--- config.mk ---
export PLATFORM = ihp-sg13g2
export DESIGN_NAME = hilo_muldiv
export DESIGN_NICKNAME = d
export VERILOG_FILES = /design/src/rtl/hilo_muldiv.sv
export SDC_FILE = /design/constraint.sdc
export NUM_CORES = 1
export LEC_CHECK = 0
export CAP_MARGIN = 20
export CORE_MARGIN = 22
export CORE_UTILIZATION = 30
export DETAILED_ROUTE_END_ITERATION = 7
export DONT_BUFFER_PORTS = 1
export PLACE_DENSITY = 0.51
export SYNTH_ARGS = -nofsm -noshare
export SYNTH_HDL_FRONTEND = slang
export SYNTH_SLANG_ARGS = --single-unit
--- constraint.sdc ---
create_clock -name clk -period 3.94 [get_ports clk]
set_input_delay 0.394 -clock clk [delete_from_list [all_inputs] [get_ports clk]]
set_output_delay 0.394 -clock clk [all_outputs]
set_load 0.05 [all_outputs]
--- src/rtl/hilo_muldiv.sv ---
// Iterative HI/LO multiply/divide unit: one result bit per cycle for both MULT and DIV.
// Define HILO_SIGNED_EN to enable signed MULT/DIV; otherwise op[1] is ignored.
module hilo_muldiv #(
    parameter int DATA_W = 32
) (
    input  logic              clk,
    input  logic              rst_n,
    input  logic              start,
    input  logic [1:0]        op,
    input  logic [DATA_W-1:0] a,
    input  logic [DATA_W-1:0] b,
    input  logic              wr_hi,
    input  logic              wr_lo,
    input  logic [DATA_W-1:0] wdata,
    output logic              busy,
    output logic              done,
    output logic [DATA_W-1:0] hi,
    output logic [DATA_W-1:0] lo,
    output logic              dz
);

    typedef enum logic [1:0] {IDLE, CALC, FIX} state_t;

    localparam logic [5:0] LAST = 6'(DATA_W);

    state_t                state_q, state_d;
    logic [5:0]            cnt_q, cnt_d;
    logic [DATA_W-1:0]     opa_q, opa_d, opb_q, opb_d;
    logic                  is_div_q, is_div_d;
    logic                  divz_q, divz_d;
    logic [2*DATA_W-1:0]   acc_q, acc_d;
    logic [DATA_W-1:0]     md_q, md_d;
    logic [DATA_W-1:0]     hi_q, hi_d, lo_q, lo_d;
    logic                  busy_q, busy_d, done_q, done_d, dz_q, dz_d;

    logic [DATA_W-1:0]     mag_a, mag_b;
    logic [2*DATA_W-1:0]   fix_res;
    logic [DATA_W:0]       mul_sum;
    logic [DATA_W:0]       div_diff;

`ifdef HILO_SIGNED_EN
    logic sgn_q, sgn_d;
    logic neg_a, neg_b;

    assign neg_a = sgn_q & opa_q[DATA_W-1];
    assign neg_b = sgn_q & opb_q[DATA_W-1];
    assign mag_a = neg_a ? -opa_q : opa_q;
    assign mag_b = neg_b ? -opb_q : opb_q;

    // Quotient sign is the XOR of operand signs; remainder follows the dividend.
    always_comb begin
        fix_res = acc_q;
        if (!is_div_q) begin
            if (neg_a ^ neg_b) fix_res = -acc_q;
        end else begin
            if (neg_a ^ neg_b) fix_res[DATA_W-1:0] = -acc_q[DATA_W-1:0];
            if (neg_a)         fix_res[2*DATA_W-1:DATA_W] = -acc_q[2*DATA_W-1:DATA_W];
        end
    end
`else
    logic unused_op;

    assign unused_op = &{1'b0, op[1]};
    assign mag_a     = opa_q;
    assign mag_b     = opb_q;
    assign fix_res   = acc_q;
`endif

    assign mul_sum  = {1'b0, acc_q[2*DATA_W-1:DATA_W]} + (acc_q[0] ? {1'b0, md_q} : '0);
    // Shifted remainder is below 2*divisor, so bit DATA_W of the difference is the borrow.
    assign div_diff = acc_q[2*DATA_W-1:DATA_W-1] - {1'b0, md_q};

    always_comb begin
        state_d  = state_q;
        cnt_d    = cnt_q;
        opa_d    = opa_q;
        opb_d    = opb_q;
        is_div_d = is_div_q;
        divz_d   = divz_q;
        acc_d    = acc_q;
        md_d     = md_q;
        hi_d     = hi_q;
        lo_d     = lo_q;
        busy_d   = busy_q;
        done_d   = 1'b0;
        dz_d     = dz_q;
`ifdef HILO_SIGNED_EN
        sgn_d    = sgn_q;
`endif
        unique case (state_q)
            IDLE: begin
                if (start) begin
                    opa_d    = a;
                    opb_d    = b;
                    is_div_d = op[0];
`ifdef HILO_SIGNED_EN
                    sgn_d    = op[1];
`endif
                    cnt_d    = '0;
                    dz_d     = 1'b0;
                    busy_d   = 1'b1;
                    if (op[0] && b == '0) begin
                        divz_d  = 1'b1;
                        state_d = FIX;
                    end else begin
                        divz_d  = 1'b0;
                        state_d = CALC;
                    end
                end else begin
                    if (wr_hi) hi_d = wdata;
                    if (wr_lo) lo_d = wdata;
                end
            end
            CALC: begin
                // cnt==0 loads operand magnitudes; cnt 1..DATA_W each produce one bit.
                if (cnt_q == '0) begin
                    acc_d = {{DATA_W{1'b0}}, (is_div_q ? mag_a : mag_b)};
                    md_d  = is_div_q ? mag_b : mag_a;
                end else if (is_div_q) begin
                    if (!div_diff[DATA_W])
                        acc_d = {div_diff[DATA_W-1:0], acc_q[DATA_W-2:0], 1'b1};
                    else
                        acc_d = {acc_q[2*DATA_W-2:0], 1'b0};
                end else begin
                    acc_d = {mul_sum, acc_q[DATA_W-1:1]};
                end
                cnt_d = cnt_q + 6'd1;
                if (cnt_q == LAST) state_d = FIX;
            end
            FIX: begin
                if (divz_q) begin
                    hi_d = '0;
                    lo_d = '0;
                end else begin
                    hi_d = fix_res[2*DATA_W-1:DATA_W];
                    lo_d = fix_res[DATA_W-1:0];
                end
                dz_d    = divz_q;
                done_d  = 1'b1;
                busy_d  = 1'b0;
                state_d = IDLE;
            end
            default: state_d = IDLE;
        endcase
    end

    always_ff @(posedge clk or negedge rst_n) begin
        if (!rst_n) begin
            state_q  <= IDLE;
            cnt_q    <= '0;
            opa_q    <= '0;
            opb_q    <= '0;
            is_div_q <= 1'b0;
            divz_q   <= 1'b0;
            acc_q    <= '0;
            md_q     <= '0;
            hi_q     <= '0;
            lo_q     <= '0;
            busy_q   <= 1'b0;
            done_q   <= 1'b0;
            dz_q     <= 1'b0;
`ifdef HILO_SIGNED_EN
            sgn_q    <= 1'b0;
`endif
        end else begin
            state_q  <= state_d;
            cnt_q    <= cnt_d;
            opa_q    <= opa_d;
            opb_q    <= opb_d;
            is_div_q <= is_div_d;
            divz_q   <= divz_d;
            acc_q    <= acc_d;
            md_q     <= md_d;
            hi_q     <= hi_d;
            lo_q     <= lo_d;
            busy_q   <= busy_d;
            done_q   <= done_d;
            dz_q     <= dz_d;
`ifdef HILO_SIGNED_EN
            sgn_q    <= sgn_d;
`endif
        end
    end

    assign busy = busy_q;
    assign done = done_q;
    assign hi   = hi_q;
    assign lo   = lo_q;
    assign dz   = dz_q;

endmodule

==> results.cfg, run 1 <==
[synth]
ys_warn_count = 1
synth_cell_types = 33
yosysTopAreaCell = dfrbpq_1
avgSynthCellArea_sq_um = 15.9
ys_ff_latch = 237
syn_area_sq_um = 27100
yosysTopAreaCellShare = 0.428
seq_area_frac_synth = 0.428
synthTopCellsByArea = dfrbpq_1, mux2_1, o21ai_1, xnor2_1, nand2_1
syn_inst = 1705
synth_nets = 1808

[timing]
fmax_ghz = 0.280
drv_fanout = 0
maxSlewHeadroom = 0.822
period_share = 0.907
hold_violations = 0
fin_hold_ws_ns = 0.258
final.min_clock_period_ns = 3.58
slew_violations = 0
finalSetupTns_ns = 0
skew_ns = 0.00653
worstMarginPinSlew_ns = 0.447
setup_violations = 0
rsz0062_at_grt = false

[routing]
vias = 12400
drc = 0
via_per_inst = 7.22
drt_pass1_iterations = 5
antenna_left = 0
wl_per_cell_microns = 37.3
drt-total-wl_microns = 63900
drt_iter0_drc = 665

[setup_path]
criticalPathCategory = register to register
crit_path_end_kind = register
crit_path_cell_trace = buf_1 > nand2_1 > xnor2_1 > nand3_1 > o21ai_1 > a221oi_1 > a21oi_1 > a221oi_1 > o21ai_1 > nand4_1 > nand3_1 > nor4_2 > o21ai_1 > a22oi_1 > nand2b_1 > nand3_1 > xnor2_1 > o21ai_1
cpMostUsedCell = o21ai_1
crit_path_start_kind = register
required_ns = 4.07
crit_arrival_ns = 3.71
crit_fanout = 8
slowest_stage = a221oi_1
crit_path_max_incr_delay_ns = 0.37

[clocking]
h-tree-depth = 3
clk_path_buf_depth = 3
ctsRootBufferMaster = buf_16
ctsResizeCount = 0
cts_buffers = 39
cts_hold_buf = 0
cts_tree = built
postCtsSetupRepairBufs = 0
cts_sinks = 237
cts.clk_slew.worst_paths_ns = 0.03
clk_latency_ns = 0.26

[floorplanning]
row_count = 79
die_y_microns = 345
io_pins = 170
die_x_microns = 345
start_util = 0.302
nWellTaps = 0
dieArea_sq_um = 119000
core_sq_um = 89700

[power]
leakage_nw = 3970
peakVddDrop_uv = 4980
power_density_nw_per_um2 = 454

[grt]
grt.total_usage = 0.0696
grt_max_degree = 238
antenna_found_initial = 0
grt_overflow_total = 0
grt_pass1_wl_microns = 94600
grt_pass1_vias = 12500

[final_layout]
final_nets = 1814
final_layout_size_suffix_gt1_frac = 0.0280
diodes = 0
area_growth_pct = 5.56
finalNonFillerCells = 1712

[min_path]
hold_path.class = primary input to asynchronous set/reset pin

[place]
place.gp.congestion = 0.555
dpl.hpwl_microns = 50100
dp_cells = 1670
numPortBuffers = 0

[flow_run]
maxCapViolations = 0

[run_status]
status = finished clean
registers in the layout, indices dropped and copies added, names as in the netlist:
register	flops
cnt_q	6
divz_q	1
is_div_q	1
mag_b	32
busy	1
done	1
dz	1
acc_q	64
state_q	2
mag_a	32
md_q	32
hi	32
lo	32
stage by stage:
| stage | setup slack, ns | power [mW] | area, sq um | utilization |
|---|---|---|---|---|
| 4_1_cts | 0.411 | 13.0 | 28600 | 0.319 |
| 6_report | 0.365 | 13.0 | 28600 | 0.319 |
| 2_1_floorplan | 1.26 | 9.61 | 27100 | - |
| 3_3_place_gp | 0.461 | 10.6 | 26700 | 0.298 |
| 5_1_grt | 0.0531 | 13.8 | 28600 | 0.319 |
| 3_5_place_dp | 0.402 | 10.7 | 26700 | 0.298 |
metal layers:
layer | global-route usage | routed length, microns
Metal3 | 0.119 | 30400
Metal2 | 0.163 | 31900
Metal5 | 0 | 43
Metal4 | 0.000612 | 1460
worst max-delay path, delay by kind of cell (launching register included):
family / cells / cell delay [ns]
AOI/OAI and AO/OA: 8 / 1.74
DFF: 1 / 0.27
and+or+nand+nor: 7 / 0.96
buffers and inverters: 1 / 0.19
xor gates and xnor gates: 2 / 0.27
cell usage after synthesis (all sizes together):
master and count:
nor3 27, or4 3, nand2 168, mux4 31, or2 14, mux2 116
inv 52, nand3b 3, nor2 111, a221oi 13, and4 1, xnor2 106
dfrbpq 237, nand4 22, a21oi 106, buf 195, and2 36, and3 6
or3 7, nand2b 33, xor2 9, a22oi 105, a21o 22, nor4 22
nand3 35, o21ai 202, nor2b 23
path summary, 6_finish.rpt:
check / slack [ns] / to / cells after the start / startpoint
worst max-delay path: 0.36 / acc_q[61]$_DFFE_PN0P_ / 18 / acc_q[0]$_DFFE_PN0P_
worst min-delay path: 0.26 / mag_b[27]$_DFFE_PN0P_ / 0 / rst_n
worst max register to register: 0.36 / acc_q[61]$_DFFE_PN0P_ / 18 / acc_q[0]$_DFFE_PN0P_
worst min register to register: 0.33 / mag_b[15]$_DFFE_PN0P_ / 1 / mag_b[15]$_DFFE_PN0P_
max in group asynchronous: 3.41 / hi[9]$_DFFE_PN0P_ / 0 / rst_n
min in group clk: 0.26 / mag_b[18]$_DFFE_PN0P_ / 1 / b[18]
area by class of cell:
cell class | instances | area [sq um]
Inverter | 52 | 283
Timing Repair Buffer | 160 | 1160
Clock buffer | 42 | 1880
Multi-Input combinational cell | 1221 | 13700
Fill cell | 5870 | 61100
Sequential cell | 237 | 11600
cell usage in the layout, fill, tap and decap left out, types with 6 or more instances in the layout:
master and n:
dfrbpq_1 237, and2_1 36, buf_1 158, and3_1 6
or3_1 7, nor3_1 27, buf_16 41, o21ai_1 202
a21oi_1 104, nor2b_1 23, inv_1 52, nand4_1 22
nor4_1 21, or2_1 14, mux2_1 116, nand3_1 35
xor2_1 9, a22oi_1 105, a221oi_1 13, nand2_1 168
mux4_1 31, a21o_1 22, nand2b_1 33, nor2_1 110
xnor2_1 106
power by group:
part / total, mW / switching, mW / internal [mW]
Sequential: 6.18 / 1.31 / 4.87
Combinational: 4.51 / 2.37 / 2.14
Clock: 2.30 / 0.768 / 1.53
cell families after synthesis:
group                  count (synthesis)  synth area share
AND/OR/NAND/NOR                      511             0.159
AO/OA/AOI/OAI                        448             0.163
buffers and inverters                247            0.0673
flip-flops                           237             0.428
multiplexers                         147             0.121
XOR/XNOR                             115            0.0616
(Power assumes the default switching activity.)
==> inputs of run 2 (changes only) <==
--- a/config.mk
+++ b/config.mk
@@ -6,11 +6,13 @@
 export NUM_CORES = 1
 export LEC_CHECK = 0
 export CAP_MARGIN = 20
+export CELL_PAD_IN_SITES_DETAIL_PLACEMENT = 0
+export CELL_PAD_IN_SITES_GLOBAL_PLACEMENT = 1
 export CORE_MARGIN = 22
 export CORE_UTILIZATION = 30
 export DETAILED_ROUTE_END_ITERATION = 7
 export DONT_BUFFER_PORTS = 1
-export PLACE_DENSITY = 0.51
+export PLACE_DENSITY = 0.6
 export SYNTH_ARGS = -nofsm -noshare
 export SYNTH_HDL_FRONTEND = slang
 export SYNTH_SLANG_ARGS = --single-unit
==> run 2 against run 1 <==
Net effect: first-iteration DRC count down 11%; hold slack worse by 0.012 ns; critical endpoint is now acc_q[34]$_DFFE_PN0P_; clock-buffer cell count unchanged; combinational power up 0.9%; fmax up 2.8%; cell count up 0.23%.
==> results.cfg, run 2 (synthesis gave the netlist of run 1 again) <==
[floorplanning]
core_sq_um = 89700
dieArea_sq_um = 119000
start_util = 0.302
nWellTaps = 0
row_count = 79
die_x_microns = 345
io_pins = 170
die_y_microns = 345

[run_status]
status = finished clean

[routing]
antenna_left = 0
vias = 12200
drt-total-wl_microns = 65000
via_per_inst = 7.13
drt_pass1_iterations = 4
wl_per_cell_microns = 37.9
drt_iter0_drc = 589
drc = 0

[grt]
grt_pass1_vias = 12600
grt_use_metal4 = 0.000504
use_metal3 = 0.121
grt-busiest-layer = Metal2
grt_max_degree = 238
antenna_found_initial = 0
metal2_usage = 0.168
grt_pass1_wl_microns = 96500
grt_overflow_total = 0
grt.total_usage = 0.0712

[setup_path]
crit_path_cell_trace = buf_1 > xnor2_1 > nand4_1 > nor3_1 > o21ai_1 > nand4_1 > nand4_1 > a221oi_1 > o21ai_1 > nand4_1 > and4_1 > nor4_1 > or4_1 > buf_2 > buf_4 > nor2_1 > xnor2_1 > a21oi_1 > a22oi_1 > inv_1
cpMostUsedCell = nand4_1
worst-r2r-cell-count = 20
required_ns = 4.09
crit_path_max_incr_delay_ns = 0.44
crit_path_end_kind = register
crit_path_start_kind = register
crit_fanout = 8
slowest_stage = a221oi_1
criticalPathCategory = register to register
crit_arrival_ns = 3.62

[final_layout]
final_layout_size_suffix_gt1_frac = 0.0315
final_cell_mix = dfrbpq_1, o21ai_1, nand2_1
largest_register = acc_q
layout_commonest_cell = dfrbpq_1
largest_register_ffs = 64
area_growth_pct = 5.73
multi_input_area_sq_um = 13700
fin_util = 0.319
final_nets = 1818
diodes = 0
register_area_sq_um = 11600
fillCellCount = 5879

[timing]
setup_violations = 0
maxSlewHeadroom = 0.815
skew_ns = 0.00685
slew_violations = 0
worstMarginPinSlew_ns = 0.463
rsz0062_at_grt = false
final.min_clock_period_ns = 3.48
worst_slack_ns = 0.463
drv_fanout = 0
hold_violations = 0
period_share = 0.882
fmax_ghz = 0.288
finalSetupTns_ns = 0

[flow_run]
maxCapViolations = 0

[power]
power_density_nw_per_um2 = 455
peakVddDrop_uv = 6230
clkPwrFrac = 0.176
comb_power_share = 0.349
total_power_mw = 13.0
leakage_nw = 3970
seqPwrFrac = 0.475
p_int_mw = 8.56
switchingPower_mw = 4.48
netSwitchingFraction = 0.344

[place]
dp_slack_ns = 0.313
numPortBuffers = 0
dpl.hpwl_microns = 51100
place.gp.congestion = 0.548

[clocking]
cts_sinks = 237
clk_latency_ns = 0.27
cts_tree = built
h-tree-depth = 3
cts_buffers = 39
clk_path_buf_depth = 3
cts.clk_slew.worst_paths_ns = 0.02
ctsResizeCount = 0
cts_hold_buf = 0
ctsRootBufferMaster = buf_16

[min_path]
hold_path.class = primary input to register
worstHoldPathCells = 2
run 2: cell types whose count changed in the layout (fill, tap and decap cells not counted), sizes merged:
cell | before | now
buf | 202 | 206
run 2: power groups by stage:
stage	sequential, mW	clock (mW)	combinational (mW)
after floorplan	5.64	0	3.97
after global placement	6.25	0	4.49
after detailed placement	6.26	0	4.54
after CTS	6.24	2.31	4.55
after global routing	6.36	2.40	5.06
final	6.20	2.29	4.55
run 2: per-layer routing:
layer | share of wire | wire (microns) | vias up
Metal5 | 0 | 0 | -
Metal4 | 0.023 | 1480 | 0
Metal1 | - | - | 6179
Metal3 | 0.47 | 30800 | 233
Metal2 | 0.50 | 32700 | 5828
run 2: worst paths after layout:
check | start | slack, ns | endpoint
max in group asynchronous | rst_n | 3.35 | acc_q[60]$_DFFE_PN0P_
min reg2reg | acc_q[57]$_DFFE_PN0P_ | 0.28 | acc_q[57]$_DFFE_PN0P_
max reg2reg | acc_q[41]$_DFFE_PN0P_ | 0.46 | acc_q[34]$_DFFE_PN0P_
min in group asynchronous | rst_n | 0.27 | mag_a[6]$_DFFE_PN0P_
max | acc_q[41]$_DFFE_PN0P_ | 0.46 | acc_q[34]$_DFFE_PN0P_
min | op[0] | 0.25 | is_div_q$_DFFE_PN0P_
run 2: layout make-up:
cell class                      count  area share
Multi-Input combinational cell   1221       0.477
Sequential cell                   237       0.405
Clock buffer                       42      0.0657
Timing Repair Buffer              164      0.0422
Inverter                           52     0.00988
run 2: what timing repair did:
item                                    CTS  global route
hold endpoints to repair                  0             0
setup buffers                             0             1
endpoints found under the setup margin    0             1
run 2: metrics by stage:
stage / instance area (sq um) / std cells / hold WS, ns
floorplan: 27100 / 1705 / 0.293
global placement: 26800 / 1673 / 0.272
detailed placement: 26800 / 1673 / 0.280
CTS: 28700 / 1715 / 0.184
global route: 28700 / 1716 / 0.187
finish: 28700 / 1716 / 0.246
run 2: worst max-delay path: cells and delay by family, from the launching register on:
family                    cells  cell delay, ns
AOI/OAI and AO/OA             5            0.88
xor gates and xnor gates      2            0.22
buffers and inverters         4            0.52
DFF                           1            0.29
and+or+nand+nor               9            1.45
==> inputs of run 3 (changes only) <==
==> constraint.sdc (replaced) <==
create_clock -name clk -period 3.67 [get_ports clk]
set_input_delay 0.367 -clock clk [delete_from_list [all_inputs] [get_ports clk]]
set_output_delay 0.367 -clock clk [all_outputs]
set_load 0.05 [all_outputs]
==> run 3 against run 2 <==
Net effect: critical path type unchanged; via count is 1.0% lower; critical endpoint is now acc_q[61]$_DFFE_PN0P_; largest cell class unchanged; die area stayed put; final area is 0.22% higher.
==> results.cfg, run 3 (synthesis gave the netlist of run 1 again) <==
[run_status]
status = finished clean

[timing]
drv_fanout = 0
hold_violations = 0
worstMarginPinSlew_ns = 0.470
finalSetupTns_ns = 0
worst_slack_ns = 0.424
setup_violations = 0
slew_violations = 0
final.min_clock_period_ns = 3.25
maxSlewHeadroom = 0.813
rsz0062_at_grt = false
period_share = 0.884
fin_hold_ws_ns = 0.201
skew_ns = 0.00945
fmax_ghz = 0.308

[setup_path]
crit_path_cell_trace = or2_1 > and2_1 > a221oi_1 > o21ai_1 > a221oi_1 > buf_1 > a21oi_1 > a221oi_1 > buf_2 > o21ai_1 > nand4_1 > nand3_1 > nor4_2 > o21ai_1 > a22oi_1 > nand2b_1 > nand3_1 > xnor2_1 > o21ai_1
crit_path_max_incr_delay_ns = 0.26
crit_fanout = 6
crit_path_end_kind = register
cpMostUsedCell = o21ai_1
criticalPathCategory = register to register
crit_arrival_ns = 3.38
slowest_stage = nor4_2
required_ns = 3.81
crit_path_start_kind = register

[routing]
drt_pass1_iterations = 5
via_per_inst = 7.02
wl_per_cell_microns = 37.6
drt_iter0_drc = 595
antenna_left = 0
drc = 0
vias = 12100
drt-total-wl_microns = 64900

[grt]
grt_pass1_wl_microns = 95400
grt.total_usage = 0.0708
antenna_found_initial = 0
grt_max_degree = 238
grt_pass1_vias = 12400
grt_overflow_total = 0

[floorplanning]
core_sq_um = 89700
nWellTaps = 0
die_y_microns = 345
start_util = 0.302
dieArea_sq_um = 119000
io_pins = 170
row_count = 79
die_x_microns = 345

[clocking]
ctsResizeCount = 0
clk_latency_ns = 0.27
cts_buffers = 39
h-tree-depth = 3
cts_tree = built
ctsRootBufferMaster = buf_16
clk_path_buf_depth = 3
cts_sinks = 237
cts.clk_slew.worst_paths_ns = 0.02

[place]
numPortBuffers = 0
dpl_cell_area_sq_um = 26800
dp_slack_ns = 0.310
place.gp.congestion = 0.545
dp_cells = 1678
dpl.hpwl_microns = 51300

[power]
power_density_nw_per_um2 = 489
peakVddDrop_uv = 5920
leakage_nw = 3960

[final_layout]
largest_register_ffs = 64
stdcell_area_sq_um = 28700
finalNonFillerCells = 1725
final_cell_mix = dfrbpq_1, o21ai_1, nand2_1
layout_commonest_cell = dfrbpq_1
final_layout_size_suffix_gt1_frac = 0.0307
area_growth_pct = 5.96
fillCellCount = 5868
diodes = 0
final_nets = 1827
largest_register = acc_q

[flow_run]
maxCapViolations = 0

[min_path]
hold_path.class = primary input to register
[run 3: final timing paths]
path	from	endpoint	slack, ns	cells after the start
worst max-delay path	acc_q[34]$_DFFE_PN0P_	acc_q[61]$_DFFE_PN0P_	0.42	19
worst min-delay path	op[0]	is_div_q$_DFFE_PN0P_	0.20	2
worst max register to register	acc_q[34]$_DFFE_PN0P_	acc_q[61]$_DFFE_PN0P_	0.42	19
worst min register to register	acc_q[57]$_DFFE_PN0P_	acc_q[57]$_DFFE_PN0P_	0.29	2
max in group asynchronous	rst_n	hi[27]$_DFFE_PN0P_	3.22	0
min in group asynchronous	rst_n	mag_a[5]$_DFFE_PN0P_	0.26	0
[run 3: what timing repair did]
item | CTS | global route
hold endpoints to repair | 0 | 0
setup buffers | 0 | 5
endpoints found under the setup margin | 0 | 3
hold buffers | 0 | 0
[run 3: area by class of cell]
class,count,area [sq um],area share
Inverter,52,283,0.00985
Timing Repair Buffer,173,1270,0.0443
Sequential cell,237,11600,0.404
Clock buffer,42,1880,0.0656
Multi-Input combinational cell,1221,13700,0.476
[run 3: layer usage]
layer	global-route usage	routed length (microns)	vias to the layer above
Metal1	-	-	6205
Metal2	0.168	33300	5711
Metal3	0.120	30300	192
Metal4	0	1250	4
Metal5	0	16	-
[run 3: metrics by stage]
stage | total power, mW | util
floorplan | 10.3 | -
global route | 14.9 | 0.320
CTS | 14.1 | 0.320
detailed placement | 11.6 | 0.299
finish | 14.0 | 0.320
global placement | 11.5 | 0.299
[run 3: worst max-delay path, delay by kind of cell (launching register included)]
kind                   cells  cell delay, ns
AO/OA/AOI/OAI              9            1.53
AND/OR/NAND/NOR            7            0.93
buffers and inverters      2            0.31
flip-flops                 1            0.22
XOR/XNOR                   1            0.13
[run 3: report_power, final]
part | switching (mW) | total, mW | internal [mW]
Sequential | 1.44 | 6.67 | 5.23
Clock | 0.822 | 2.47 | 1.65
Combinational | 2.57 | 4.90 | 2.34
